$ cat config.mk
export PLATFORM = asap7
export DESIGN_NAME = pipe_hazard_ctrl
export DESIGN_NICKNAME = d
export VERILOG_FILES = /design/src/rtl/minisys_pkg.sv /design/src/rtl/hazard_fwd_sel.sv /design/src/rtl/pipe_hazard_ctrl.sv
export SDC_FILE = /design/constraint.sdc
export NUM_CORES = 1
export LEC_CHECK = 0
export BUFFER_PORTS_ARGS = -buffer_cell BUFx2_ASAP7_75t_R
export CAP_MARGIN = 40
export CORE_MARGIN = 0.5
export CORE_UTILIZATION = 39
export CORNER = BC
export DETAILED_ROUTE_END_ITERATION = 10
export SYNTH_ARGS = -nofsm -noshare
export SYNTH_HDL_FRONTEND = slang
export SYNTH_HIERARCHICAL = 1
export SYNTH_MINIMUM_KEEP_SIZE = 0
export SYNTH_SLANG_ARGS = --single-unit
$ cat constraint.sdc
# times in ps, capacitances in fF
create_clock -name clock -period 402 [get_ports clock]
set_input_delay 100.5 -clock clock [delete_from_list [all_inputs] [get_ports clock]]
set_output_delay 100.5 -clock clock [all_outputs]
set_load 1 [all_outputs]
$ cat src/rtl/minisys_pkg.sv
// Shared definitions for the pipeline control slice: hazard FSM states,
// forwarding source codes and the hard-wired zero register.
package minisys_pkg;

    typedef enum logic [1:0] {
        RUN      = 2'd0,
        LDSTALL  = 2'd1,
        CTISTALL = 2'd2,
        HOLD     = 2'd3
    } hz_state_t;

    localparam logic [1:0] FWD_REGFILE = 2'b00;
    localparam logic [1:0] FWD_EX      = 2'b01;
    localparam logic [1:0] FWD_MEM     = 2'b10;
    localparam logic [1:0] FWD_WB      = 2'b11;

    localparam logic [4:0] REG_ZERO = 5'd0;

    localparam logic [15:0] CNT_MAX = 16'hFFFF;

    // $0 is hard-wired, so it can never carry a dependency.
    function automatic logic reg_match(input logic [4:0] src, input logic [4:0] dst);
        return (src != REG_ZERO) && (src == dst);
    endfunction

    function automatic logic [15:0] sat_inc(input logic [15:0] v);
        return (v == CNT_MAX) ? v : v + 16'd1;
    endfunction

endpackage

$ cat src/rtl/hazard_fwd_sel.sv
// Compare-operand forwarding selector for one source register; purely
// combinational, priority EX > MEM > WB > register file.
module hazard_fwd_sel
    import minisys_pkg::*;
(
    input  logic [4:0] src_reg,
    input  logic [4:0] EX_rd,
    input  logic       EX_wreg,
    input  logic       EX_memread,
    input  logic [4:0] MEM_rd,
    input  logic       MEM_wreg,
    input  logic       MEM_memread,
    input  logic [4:0] WB_rd,
    input  logic       WB_wreg,
    output logic [1:0] fwd_sel
);

    logic ex_hit;
    logic mem_hit;
    logic wb_hit;

    // A load in EX has no data yet; a load in MEM always writes its rd.
    assign ex_hit  = EX_wreg && !EX_memread && reg_match(src_reg, EX_rd);
    assign mem_hit = (MEM_wreg || MEM_memread) && reg_match(src_reg, MEM_rd);
    assign wb_hit  = WB_wreg && reg_match(src_reg, WB_rd);

    always_comb begin
        fwd_sel = FWD_REGFILE;
        if (ex_hit) begin
            fwd_sel = FWD_EX;
        end else if (mem_hit) begin
            fwd_sel = FWD_MEM;
        end else if (wb_hit) begin
            fwd_sel = FWD_WB;
        end
    end

endmodule

$ cat src/rtl/pipe_hazard_ctrl.sv
// Front-end hazard controller: load-use and CTI-compare stalls, external
// hold, IF flush on taken control transfers, forwarding selects and counters.
module pipe_hazard_ctrl
    import minisys_pkg::*;
(
    input  logic        clock,
    input  logic        reset,
    input  logic [4:0]  ID_rs,
    input  logic [4:0]  ID_rt,
    input  logic        ID_use_rs,
    input  logic        ID_use_rt,
    input  logic        ID_is_cti,
    input  logic [4:0]  EX_rd,
    input  logic [4:0]  MEM_rd,
    input  logic [4:0]  WB_rd,
    input  logic        EX_wreg,
    input  logic        MEM_wreg,
    input  logic        WB_wreg,
    input  logic        EX_memread,
    input  logic        MEM_memread,
    input  logic        Branch,
    input  logic        nBranch,
    input  logic        ID_jump,
    input  logic        ext_stall,
    output logic        IF_WPC,
    output logic        IF_ID_write,
    output logic        ID_EX_bubble,
    output logic        IF_flush,
    output logic [1:0]  FWD_AluCsrc,
    output logic [1:0]  FWD_AluDsrc,
    output logic [15:0] stall_cnt,
    output logic [15:0] flush_cnt
);

    hz_state_t  state;
    logic [1:0] sel_c;
    logic [1:0] sel_d;
    logic       rs_hit_ex;
    logic       rt_hit_ex;
    logic       ld_haz;
    logic       cti_haz;
    logic       hazard;
    logic       cti_taken;
    logic       in_stall;

    hazard_fwd_sel u_fwd_rs (
        .src_reg     (ID_rs),
        .EX_rd       (EX_rd),
        .EX_wreg     (EX_wreg),
        .EX_memread  (EX_memread),
        .MEM_rd      (MEM_rd),
        .MEM_wreg    (MEM_wreg),
        .MEM_memread (MEM_memread),
        .WB_rd       (WB_rd),
        .WB_wreg     (WB_wreg),
        .fwd_sel     (sel_c)
    );

    hazard_fwd_sel u_fwd_rt (
        .src_reg     (ID_rt),
        .EX_rd       (EX_rd),
        .EX_wreg     (EX_wreg),
        .EX_memread  (EX_memread),
        .MEM_rd      (MEM_rd),
        .MEM_wreg    (MEM_wreg),
        .MEM_memread (MEM_memread),
        .WB_rd       (WB_rd),
        .WB_wreg     (WB_wreg),
        .fwd_sel     (sel_d)
    );

    assign rs_hit_ex = ID_use_rs && reg_match(ID_rs, EX_rd);
    assign rt_hit_ex = ID_use_rt && reg_match(ID_rt, EX_rd);
    assign ld_haz    = (rs_hit_ex || rt_hit_ex) && EX_memread;
    assign cti_haz   = ID_is_cti && (rs_hit_ex || rt_hit_ex) && EX_wreg && !EX_memread;
    assign hazard    = ld_haz || cti_haz;
    assign cti_taken = Branch || nBranch || ID_jump;
    assign in_stall  = (state == LDSTALL) || (state == CTISTALL);

    assign FWD_AluCsrc = reset ? FWD_REGFILE : sel_c;
    assign FWD_AluDsrc = reset ? FWD_REGFILE : sel_d;

    // ext_stall and reset act in the same cycle, ahead of the registered state.
    always_comb begin
        IF_WPC       = 1'b0;
        IF_ID_write  = 1'b0;
        ID_EX_bubble = 1'b0;
        IF_flush     = 1'b0;
        if (reset) begin
            ID_EX_bubble = 1'b1;
        end else if (!ext_stall) begin
            unique case (state)
                RUN: begin
                    IF_WPC      = 1'b1;
                    IF_ID_write = 1'b1;
                    IF_flush    = !hazard && cti_taken;
                end
                LDSTALL, CTISTALL: begin
                    ID_EX_bubble = 1'b1;
                end
                default: begin
                end
            endcase
        end
    end

    always_ff @(posedge clock or posedge reset) begin
        if (reset) begin
            state <= RUN;
        end else if (ext_stall) begin
            state <= HOLD;
        end else begin
            unique case (state)
                RUN: begin
                    if (ld_haz) begin
                        state <= LDSTALL;
                    end else if (cti_haz) begin
                        state <= CTISTALL;
                    end else begin
                        state <= RUN;
                    end
                end
                default: state <= RUN;
            endcase
        end
    end

    always_ff @(posedge clock or posedge reset) begin
        if (reset) begin
            stall_cnt <= 16'd0;
            flush_cnt <= 16'd0;
        end else begin
            if (in_stall) begin
                stall_cnt <= sat_inc(stall_cnt);
            end
            if (IF_flush) begin
                flush_cnt <= sat_inc(flush_cnt);
            end
        end
    end

endmodule
==> results of run 1 <==
## sequential cells by signal, indices dropped and copies added, names as in the netlist
signal and cells:
state 2, stall_cnt 16, flush_cnt 16
## kinds of logic after synthesis
| kind of cell | count (synthesis) | share of synthesized area |
|---|---|---|
| XOR/XNOR | 51 | 0.222 |
| AND/OR/NAND/NOR | 85 | 0.226 |
| AO/OA/AOI/OAI | 39 | 0.126 |
| flip-flops | 34 | 0.349 |
| other | 1 | 0.00118 |
| buffers and inverters | 62 | 0.0757 |
## cell usage in the layout (no fill, tap or decap)
cell,instances
AND2x2,12
BUFx3,2
XOR2x2,6
AOI22x1,4
XNOR2x1,3
TIEHIx1,34
BUFx12,1
AO22x1,1
XNOR2x2,42
NAND2x1,8
OR2x2,1
OR5x1,6
OR4x1,14
OR4x2,2
BUFx2,83
NAND3x1,2
OA222x2,2
OAI21x1,4
AND5x1,3
OA21x2,4
BUFx8,1
AO221x1,2
INVx4,1
DFFASRHQNx1,34
AO21x1,5
NAND2x2,1
OA211x2,9
AOI21x1,6
NOR2x1,4
INVx1,59
AO32x1,2
OR3x1,7
AND3x1,12
AND4x1,13
## power groups by stage
stage                     Sequential, uW  Combinational (uW)  Clock, uW
after floorplan                      195                 157          0
after global placement               200                 220          0
after detailed placement             201                 221          0
after CTS                            197                 222       93.9
after global routing                 200                 231       97.4
final                                197                 221       91.9
## path summary, 6_finish.rpt
check / startpoint / endpoint / cells past startpoint
hold / removal: stall_cnt[15] / stall_cnt[15] / 1
setup reg to reg: stall_cnt[1] / stall_cnt[10] / 6
hold reg to reg: stall_cnt[15] / stall_cnt[15] / 1
min in group asynchronous: reset / flush_cnt[13] / 3
max in group asynchronous: reset / state[0] / 3
setup / recovery: ID_rs[2] / FWD_AluCsrc[0] / 7
## area by class of cell
type,instances,area share
multi-input combinational,175,0.452
tie,34,0.0317
inverter,59,0.0550
clock inverter,1,0.00186
timing repair buffer,80,0.125
clock buffer,7,0.0165
sequential,34,0.275
tap,70,0.0435
## layer usage
layer  GRT usage  up-vias
M5        0.0234        0
M6             0        0
M7             0        -
M3         0.159      149
M1             -     1120
M2         0.177     1514
M4        0.0259       57
## through the flow
stage               total power [uW]  utilization
finish                           510        0.514
global route                     529        0.514
CTS                              513        0.514
detailed placement               422        0.505
global placement                 421        0.505
floorplan                        352            -
==> metrics.md, run 1 <==
| Metric | Value |
|---|---|
| FMAX | 2820 MHz |
| Req. time, crit path | 302 ps |
| Final hold violation count | 0 |
| Hold Crit Class | reg -> reg |
| Buf/Inv on CP | 2 |
| Post-Synthesis Mean Instance Area | 0.136 um^2 |
| DR WL M3 | 345 um |
| RSZ-0062 raised after global routing | false |
| Synth area leader | DFFASRHQNx1 |
| Max VDD drop | 2.77 mV |
| Vias in the first global route | 2756 |
| Die Height | 10.7 um |
| Area taken by multi-input logic gates | 21.2 um^2 |
| Setup slack after layout | 46.8 ps |
| Width of the die | 10.7 um |
| DR top layer | M5 |
| Initial drt markers | 42 |
| Async SR Flop Fraction | 1.00 |
| Synth top area cells | DFFASRHQNx1 35%, XNOR2x2 18%, INVx1 7.0%, OR4x1 3.9%, AND4x1 3.6% |
| Core area | 91.3 um^2 |
| Worst Skew | 3.68 ps |
| Post-CTS setup buffer count | 0 |
| Die Footprint | 115 um^2 |
| Period Utilization, post-route | 0.884 |
| Post-DP HPWL | 583 um |
| Worst Path Max Fanout | 9 |
| Routed vias/inst | 6.17 |
| Worst slack, placed | 46.2 ps |
| Largest net degree at the start of global routing | 24 |
| Final instance area | 46.9 um^2 |
| Setup_tns | 0 ps |
| Initial core utilization | 0.405 |
| Top-area cell type share of the netlist area | 0.349 |
| Htree depth | 2 |
| DRC | 0 |
| Cell mode on critical path | BUFx2 |
| Slowest cell delay on critical path | 40 ps |
| Cell area after synthesis | 37.0 um^2 |
| Slew Limit Fails | 0 |
| Final std cells w/o fill | 460 |
| Grt ovf | 0 |
| Hold Slack | 40.4 ps |
| Synth-to-Final Area Change | 27.0% |
| Vias | 2840 |
| Slowest stage cell, crit path | OR5x1 |
| M2 wire length | 287 um |
| Sequential Power Share | 0.387 |
| Fin crit period | 355 ps |
| Post-synth top cells | 59 x INVx1, 42 x XNOR2x2, 34 x DFFASRHQNx1 |
| GRT Util Overall | 0.0788 |
| Worst-path clk slew | 25 ps |
| Num CTS Buffers | 5 |
| Final setup fails | 0 |
| CP top delay family | simple AND/OR/NAND/NOR gates |
| Switching Fraction | 0.348 |
| Combinational power share | 0.433 |
| P_leak | 0.0266 uW |
| Later-pin clock latency in the skew report | 38 ps |
| Outcome | finished clean |
| Synth cell types | 30 |
| Internal | 332 uW |
| Port bufs | 78 |
| Max-Cap Viols | 0 |
| CP Class | in -> out |
| Psw | 177 uW |
| M4 wire len | 59 um |
| Routability Congestion | 0.510 |
| Fraction of layout cells with a size suffix above 1 | 0.428 |
| Synth warnings | 34 |
| First-pass GRT wire length | 1170 um |
| CTS Buffer Depth | 2 |
| Row count | 35 |
| CTS Root Cell | BUFx2 |
| Sink Count | 34 |
| Top-count cell post-synth | INVx1 |
| NumNets Final | 428 |
| CTS Hold Bufs | 0 |
| Layout fillers | 526 |
| Routed WL per cell | 1.57 um |
| Max-slew headroom | 0.851 |
| Power Dens Cells | 10900 nW/um^2 |
| FF+latch area | 12.9 um^2 |
| Worst setup SP type | primary input |
| Syn Inst Count | 272 |
| Routed wire length | 723 um |
| Detailed Routing Iterations Pass 1 | 4 |
| Diodes inserted | 0 |
| Slew @ Worst Pin | 47.6 ps |
| CTS tree | built |
| Io pins | 79 |
| Clock power frac | 0.180 |
| Inst Count DP | 452 |
| CTS resizes | 0 |
| Placed cell area | 46.1 um^2 |
| Remaining antenna violation count | 0 |
| Ys flop type | DFFASRHQNx1 |
| Sequential-to-total area share from yosys stat | 0.349 |
| Register-to-register setup slack | 153 ps |
| Yosys reg bits | 34 |
| Cells along the critical path | BUFx2 > OR5x1 > OA211x2 > AND3x1 > AO32x1 > AND2x2 > BUFx2 |
| Crit. End Element | output port |
| WP data arrival | 255 ps |
Note: power is estimated with default switching activity, not from simulation.
==> inputs of run 2 (changes only) <==
--- a/config.mk
+++ b/config.mk
@@ -5,12 +5,12 @@
 export SDC_FILE = /design/constraint.sdc
 export NUM_CORES = 1
 export LEC_CHECK = 0
-export BUFFER_PORTS_ARGS = -buffer_cell BUFx2_ASAP7_75t_R
 export CAP_MARGIN = 40
 export CORE_MARGIN = 0.5
 export CORE_UTILIZATION = 39
 export CORNER = BC
 export DETAILED_ROUTE_END_ITERATION = 10
+export DONT_BUFFER_PORTS = 1
 export SYNTH_ARGS = -nofsm -noshare
 export SYNTH_HDL_FRONTEND = slang
 export SYNTH_HIERARCHICAL = 1
==> metrics.md, run 2 (synthesized netlist as in run 1, its figures left out) <==
| Metric | Value |
|---|---|
| Largest net degree at the start of global routing | 25 (+4.2%) |
| Outcome | finished clean |
| Synth-to-Final Area Change | 10.9% |
| Max-Cap Viols | 0 (unchanged) |
| CTS Hold Bufs | 0 (unchanged) |
| DRC | 0 (unchanged) |
| Core area | 91.3 um^2 (unchanged) |
| CP Class | in -> out |
| Req. time, crit path | 302 ps (about the same) |
| Grt ovf | 0 (unchanged) |
| Setup_tns | 0 ps (unchanged) |
| Hold Crit Class | reg -> reg |
| Routability Congestion | 0.529 (+3.7%) |
| R2r endpoint | stall_cnt[10] |
| Slew @ Worst Pin | 55.2 ps (+7.62 ps) |
| Num CTS Buffers | 5 (unchanged) |
| Commonest non-fill, non-tap cell in the layout | INVx1 |
| Fraction of layout cells with a size suffix above 1 | 0.285 (-0.143) |
| Inst Count DP | 374 (-17%) |
| Max-slew headroom | 0.828 (-0.0238) |
| WP data arrival | 220 ps (-35 ps) |
| Io pins | 79 (unchanged) |
| GRT Util Overall | 0.0763 (-0.00248) |
| Largest registers | flush_cnt x16, stall_cnt x16, state x2 |
| Hold Slack | 40.1 ps (-0.357 ps) |
| Diodes inserted | 0 (unchanged) |
| CTS Buffer Depth | 2 (unchanged) |
| Die Footprint | 115 um^2 (unchanged) |
| Most frequent cells in the layout | 59 x INVx1, 42 x XNOR2x2, 34 x DFFASRHQNx1, 34 x TIEHIx1, 14 x OR4x1 |
| Routed vias/inst | 6.61 (+7.1%) |
| Final setup fails | 0 (unchanged) |
| Reg2reg start | stall_cnt[1] |
| Later-pin clock latency in the skew report | 38 ps (about the same) |
| Initial drt markers | 44 (+4.8%) |
| CTS resizes | 0 (unchanged) |
| Hold Path Depth | 1 (unchanged) |
| Detailed Routing Iterations Pass 1 | 3 (-1) |
| Period Utilization, post-route | 0.797 (-0.0864) |
| Width of the die | 10.7 um (unchanged) |
| Final hold violation count | 0 (unchanged) |
| Htree depth | 2 (unchanged) |
| Initial core utilization | 0.405 (unchanged) |
| HP Start | stall_cnt[15] |
| Worst Skew | 4.07 ps (+0.386 ps) |
| Register-to-register setup slack | 152 ps (about the same) |
| Vias in the first global route | 2404 (-13%) |
| Routed WL per cell | 1.81 um (+15%) |
| Sink Count | 34 (unchanged) |
| Port bufs | 0 (-100%) |
| Remaining antenna violation count | 0 (unchanged) |
| Worst-path clk slew | 23 ps (-2 ps) |
| Hold EP | stall_cnt[15] |
| P_leak | 0.0220 uW (-17%) |
| Post-DP HPWL | 555 um (-4.7%) |
| Fin crit period | 320 ps (-34.7 ps) |
| Power Dens Cells | 10500 nW/um^2 (-3.0%) |
| Max VDD drop | 2.35 mV (-15%) |
| FMAX | 3120 MHz (+11%) |
| Row count | 35 (unchanged) |
| Post-CTS setup buffer count | 0 (unchanged) |
| CTS tree | built |
| Slew Limit Fails | 0 (unchanged) |
| Worst Path Max Fanout | 7 (-2) |
| First-pass GRT wire length | 1110 um (-5.2%) |
| Final std cells w/o fill | 382 (-17%) |
| Worst setup SP type | primary input |
| Cells on worst reg2reg path | 6 (unchanged) |
| Die Height | 10.7 um (unchanged) |
| RSZ-0062 raised after global routing | false |
| Crit. End Element | output port |
| CTS Root Cell | BUFx2 |
| NumNets Final | 350 (-18%) |
| Routed wire length | 690 um (-4.6%) |
| Vias | 2525 (-11%) |
| Layout fillers | 505 (-4.0%) |
## run 2: cell types whose count changed in the layout (fill, tap and decap cells not counted), sizes merged
cell,before,now
BUF,87,9
## run 2: worst max path at each step
stage | to | slack (ps) | cells past startpoint | startpoint
2_1_floorplan | IF_flush | 56 | 3 | reset
3_3_place_gp | FWD_AluDsrc[0] | 84 | 5 | ID_rt[0]
3_5_place_dp | FWD_AluCsrc[0] | 83 | 5 | ID_rs[4]
4_1_cts | FWD_AluDsrc[0] | 83 | 5 | ID_rt[0]
5_1_grt | FWD_AluCsrc[0] | 80 | 5 | ID_rs[4]
6_report | FWD_AluDsrc[0] | 82 | 5 | ID_rt[0]
## run 2: area by class of cell
| class | instances | area, um^2 | area share |
|---|---|---|---|
| Sequential cell | 34 | 12.9 | 0.314 |
| Inverter | 59 | 2.58 | 0.0630 |
| Timing Repair Buffer | 2 | 0.175 | 0.00427 |
| Multi-Input combinational cell | 175 | 21.2 | 0.518 |
| Tie cell | 34 | 1.49 | 0.0363 |
| Clock inverter | 1 | 0.0729 | 0.00178 |
| Clock buffer | 7 | 0.510 | 0.0125 |
| Tap cell | 70 | 2.04 | 0.0498 |
## run 2: metal layers
metal	GRT usage	up-vias	wire length [um]
M1	-	965	-
M7	0	-	0
M4	0.0330	54	78
M6	0	0	0
M3	0.151	142	325
M2	0.169	1364	245
M5	0.0216	0	40
## run 2: per-stage QoR
stage	cell area (um^2)	total power (uW)	setup WS, ps	utilization
after floorplan	38.4	352	56.2	-
after CTS	41.0	435	83.1	0.449
final	41.0	432	81.5	0.449
after detailed placement	40.4	370	83.3	0.442
after global placement	40.4	369	83.6	0.442
after global routing	41.0	450	79.8	0.449
## run 2: power by group
| part | switching (uW) | internal (uW) |
|---|---|---|
| sequential | 39.0 | 158 |
| clock | 42.5 | 24.4 |
| combinational | 73.1 | 94.9 |
## run 2: worst max-delay path: stages
cell and delay (ps):
OR5x1 37, OA211x2 32, AND3x1 12, AO32x1 21, AND2x2 15
==> inputs of run 3 (changes only) <==
==> constraint.sdc (replaced) <==
# times in ps, capacitances in fF
create_clock -name clock -period 330 [get_ports clock]
set_input_delay 82.5 -clock clock [delete_from_list [all_inputs] [get_ports clock]]
set_output_delay 82.5 -clock clock [all_outputs]
set_load 1 [all_outputs]
==> metrics.md, run 3 (synthesized netlist as in run 1, its figures left out) <==
| Metric | Value |
|---|---|
| Reg2reg start | stall_cnt[1] |
| Final setup fails | 0 (unchanged) |
| Psw | 188 uW (+22%) |
| Levels on crit path | 5 (unchanged) |
| Die Footprint | 115 um^2 (unchanged) |
| Worst setup path end | FWD_AluDsrc[0] |
| WP data arrival | 202 ps (-18 ps) |
| RSZ-0062 raised after global routing | false |
| Period Utilization, post-route | 0.863 |
| CTS Root Cell | BUFx2 |
| Cells on worst reg2reg path | 6 (unchanged) |
| Io pins | 79 (unchanged) |
| Later-pin clock latency in the skew report | 37 ps (about the same) |
| Width of the die | 10.7 um (unchanged) |
| Htree depth | 2 (unchanged) |
| CTS Hold Bufs | 0 (unchanged) |
| Largest registers | flush_cnt x16, stall_cnt x16, state x2 |
| Hold Crit Class | reg -> reg |
| P_leak | 0.0223 uW (+1.0%) |
| Slew Limit Fails | 0 (unchanged) |
| NumNets Final | 349 (-0.29%) |
| First-pass GRT wire length | 1090 um (-2.3%) |
| Routability Congestion | 0.530 (+0.34%) |
| Synth-to-Final Area Change | 11.4% |
| Worst Skew | 3.39 ps (-0.674 ps) |
| M2 wire length | 251 um (+2.4%) |
| Slew @ Worst Pin | 82.3 ps (+27.2 ps) |
| Req. time, crit path | 248 ps (-54 ps) |
| Max VDD drop | 3.43 mV (+46%) |
| Placed cell area | 40.3 um^2 (-0.22%) |
| M4 wire len | 78 um (unchanged) |
| Switching Fraction | 0.340 (-0.0185) |
| Post-DP HPWL | 554 um (-0.16%) |
| CP top delay family | simple AND/OR/NAND/NOR gates |
| Max-Cap Viols | 0 (unchanged) |
| Num CTS Buffers | 5 (unchanged) |
| Remaining antenna violation count | 0 (unchanged) |
| Power Dens Cells | 13500 nW/um^2 (+28%) |
| Vias in the first global route | 2323 (-3.4%) |
| Die Height | 10.7 um (unchanged) |
| Max-slew headroom | 0.743 (-0.0849) |
| Routed WL per cell | 1.81 um (about the same) |
| Fraction of layout cells with a size suffix above 1 | 0.283 (-0.00230) |
| Slowest stage cell, crit path | OR5x1 |
| Fin crit period | 285 ps |
| Post-CTS setup buffer count | 0 (unchanged) |
| R2r endpoint | stall_cnt[10] |
| Vias | 2558 (+1.3%) |
| GRT Util Overall | 0.0744 (-0.00196) |
| Routed wire length | 688 um (-0.29%) |
| Detailed Routing Iterations Pass 1 | 4 (+1) |
| CTS resizes | 0 (unchanged) |
| Worst Path Max Fanout | 7 (unchanged) |
| Crit. End Element | output port |
| Diodes inserted | 0 (unchanged) |
| CTS tree | built |
| Grt ovf | 0 (unchanged) |
| Final instance area | 41.2 um^2 (+0.43%) |
| Final total power | 554 uW (+28%) |
| CP startpoint | ID_rt[0] |
| Final hold violation count | 0 (unchanged) |
| Setup_tns | 0 ps (unchanged) |
| Internal | 366 uW (+32%) |
| Register-to-register setup slack | 81 ps (-71 ps) |
| Worst setup SP type | primary input |
| Most frequent cells in the layout | 59 x INVx1, 42 x XNOR2x2, 34 x DFFASRHQNx1, 34 x TIEHIx1, 14 x OR4x1 |
| Clock power frac | 0.197 (+0.042) |
| Initial core utilization | 0.405 (unchanged) |
| Buf/Inv on CP | 0 (unchanged) |
| FMAX | 3510 MHz |
| Port bufs | 0 (unchanged) |
| Combinational power share | 0.369 (-0.020) |
| Worst-path clk slew | 24 ps (about the same) |
| Outcome | finished clean |
| Core area | 91.3 um^2 (unchanged) |
| CP Class | in -> out |
| Sequential Power Share | 0.434 (-0.022) |
| Initial drt markers | 51 (+16%) |
| Routed vias/inst | 6.71 (+1.6%) |
| Cells along the critical path | OR5x1 > OA211x2 > AND3x1 > AO32x1 > AND2x2 |
| Slowest cell delay on critical path | 37 ps (about the same) |
| Hold Path Depth | 1 (unchanged) |
| Commonest non-fill, non-tap cell in the layout | INVx1 |
| CTS Buffer Depth | 2 (unchanged) |
| Largest net degree at the start of global routing | 40 (+60%) |
| DR WL M3 | 314 um (-3.4%) |
| DRC | 0 (unchanged) |
| Row count | 35 (unchanged) |
| Sink Count | 34 (unchanged) |
run 3: how the worst min path moves through the flow:
stage,slack [ps],start,endpoint
detailed placement,39,stall_cnt[15],stall_cnt[15]
CTS,40,stall_cnt[15],stall_cnt[15]
global placement,40,flush_cnt[15],flush_cnt[15]
global route,41,flush_cnt[15],flush_cnt[15]
finish,40,flush_cnt[15],flush_cnt[15]
floorplan,38,stall_cnt[15],stall_cnt[15]
run 3: worst reg2reg max path, delay by kind of cell, from the launching register on:
| kind | cells | stage delay, ps |
|---|---|---|
| AND/OR/NAND/NOR | 5 | 167 |
| XOR/XNOR | 1 | 16 |
| flip-flops | 1 | 53 |
run 3: layer usage:
layer	vias to the layer above	GRT usage	share of wire
M2	1380	0.169	0.36
M1	964	-	-
M7	-	0	0
M4	49	0.0316	0.11
M6	0	0	0
M3	165	0.143	0.46
M5	0	0.0227	0.063
run 3: area by class of cell:
class | count | area [um^2]
Timing Repair Buffer | 1 | 0.0875
Inverter | 59 | 2.58
Multi-Input combinational cell | 175 | 21.2
Clock buffer | 8 | 0.846
Tap cell | 70 | 2.04
Fill cell | 519 | 50.2
Tie cell | 34 | 1.49
Sequential cell | 34 | 12.9
run 3: power by group through the flow:
stage | logic [uW] | registers (uW) | clock network [uW]
2_1_floorplan | 191 | 238 | 0
3_3_place_gp | 205 | 244 | 0
3_5_place_dp | 207 | 245 | 0
4_1_cts | 207 | 240 | 111
5_1_grt | 216 | 244 | 115
6_report | 205 | 240 | 109
run 3: through the flow:
stage	utilization	setup WS [ps]	instances	hold slack (ps)
2_1_floorplan	-	14.0	305	37.9
3_3_place_gp	0.441	47.6	373	39.5
3_5_place_dp	0.441	46.4	373	39.4
4_1_cts	0.451	46.4	381	40.0
5_1_grt	0.451	41.6	381	41.3
6_report	0.451	45.1	381	39.8
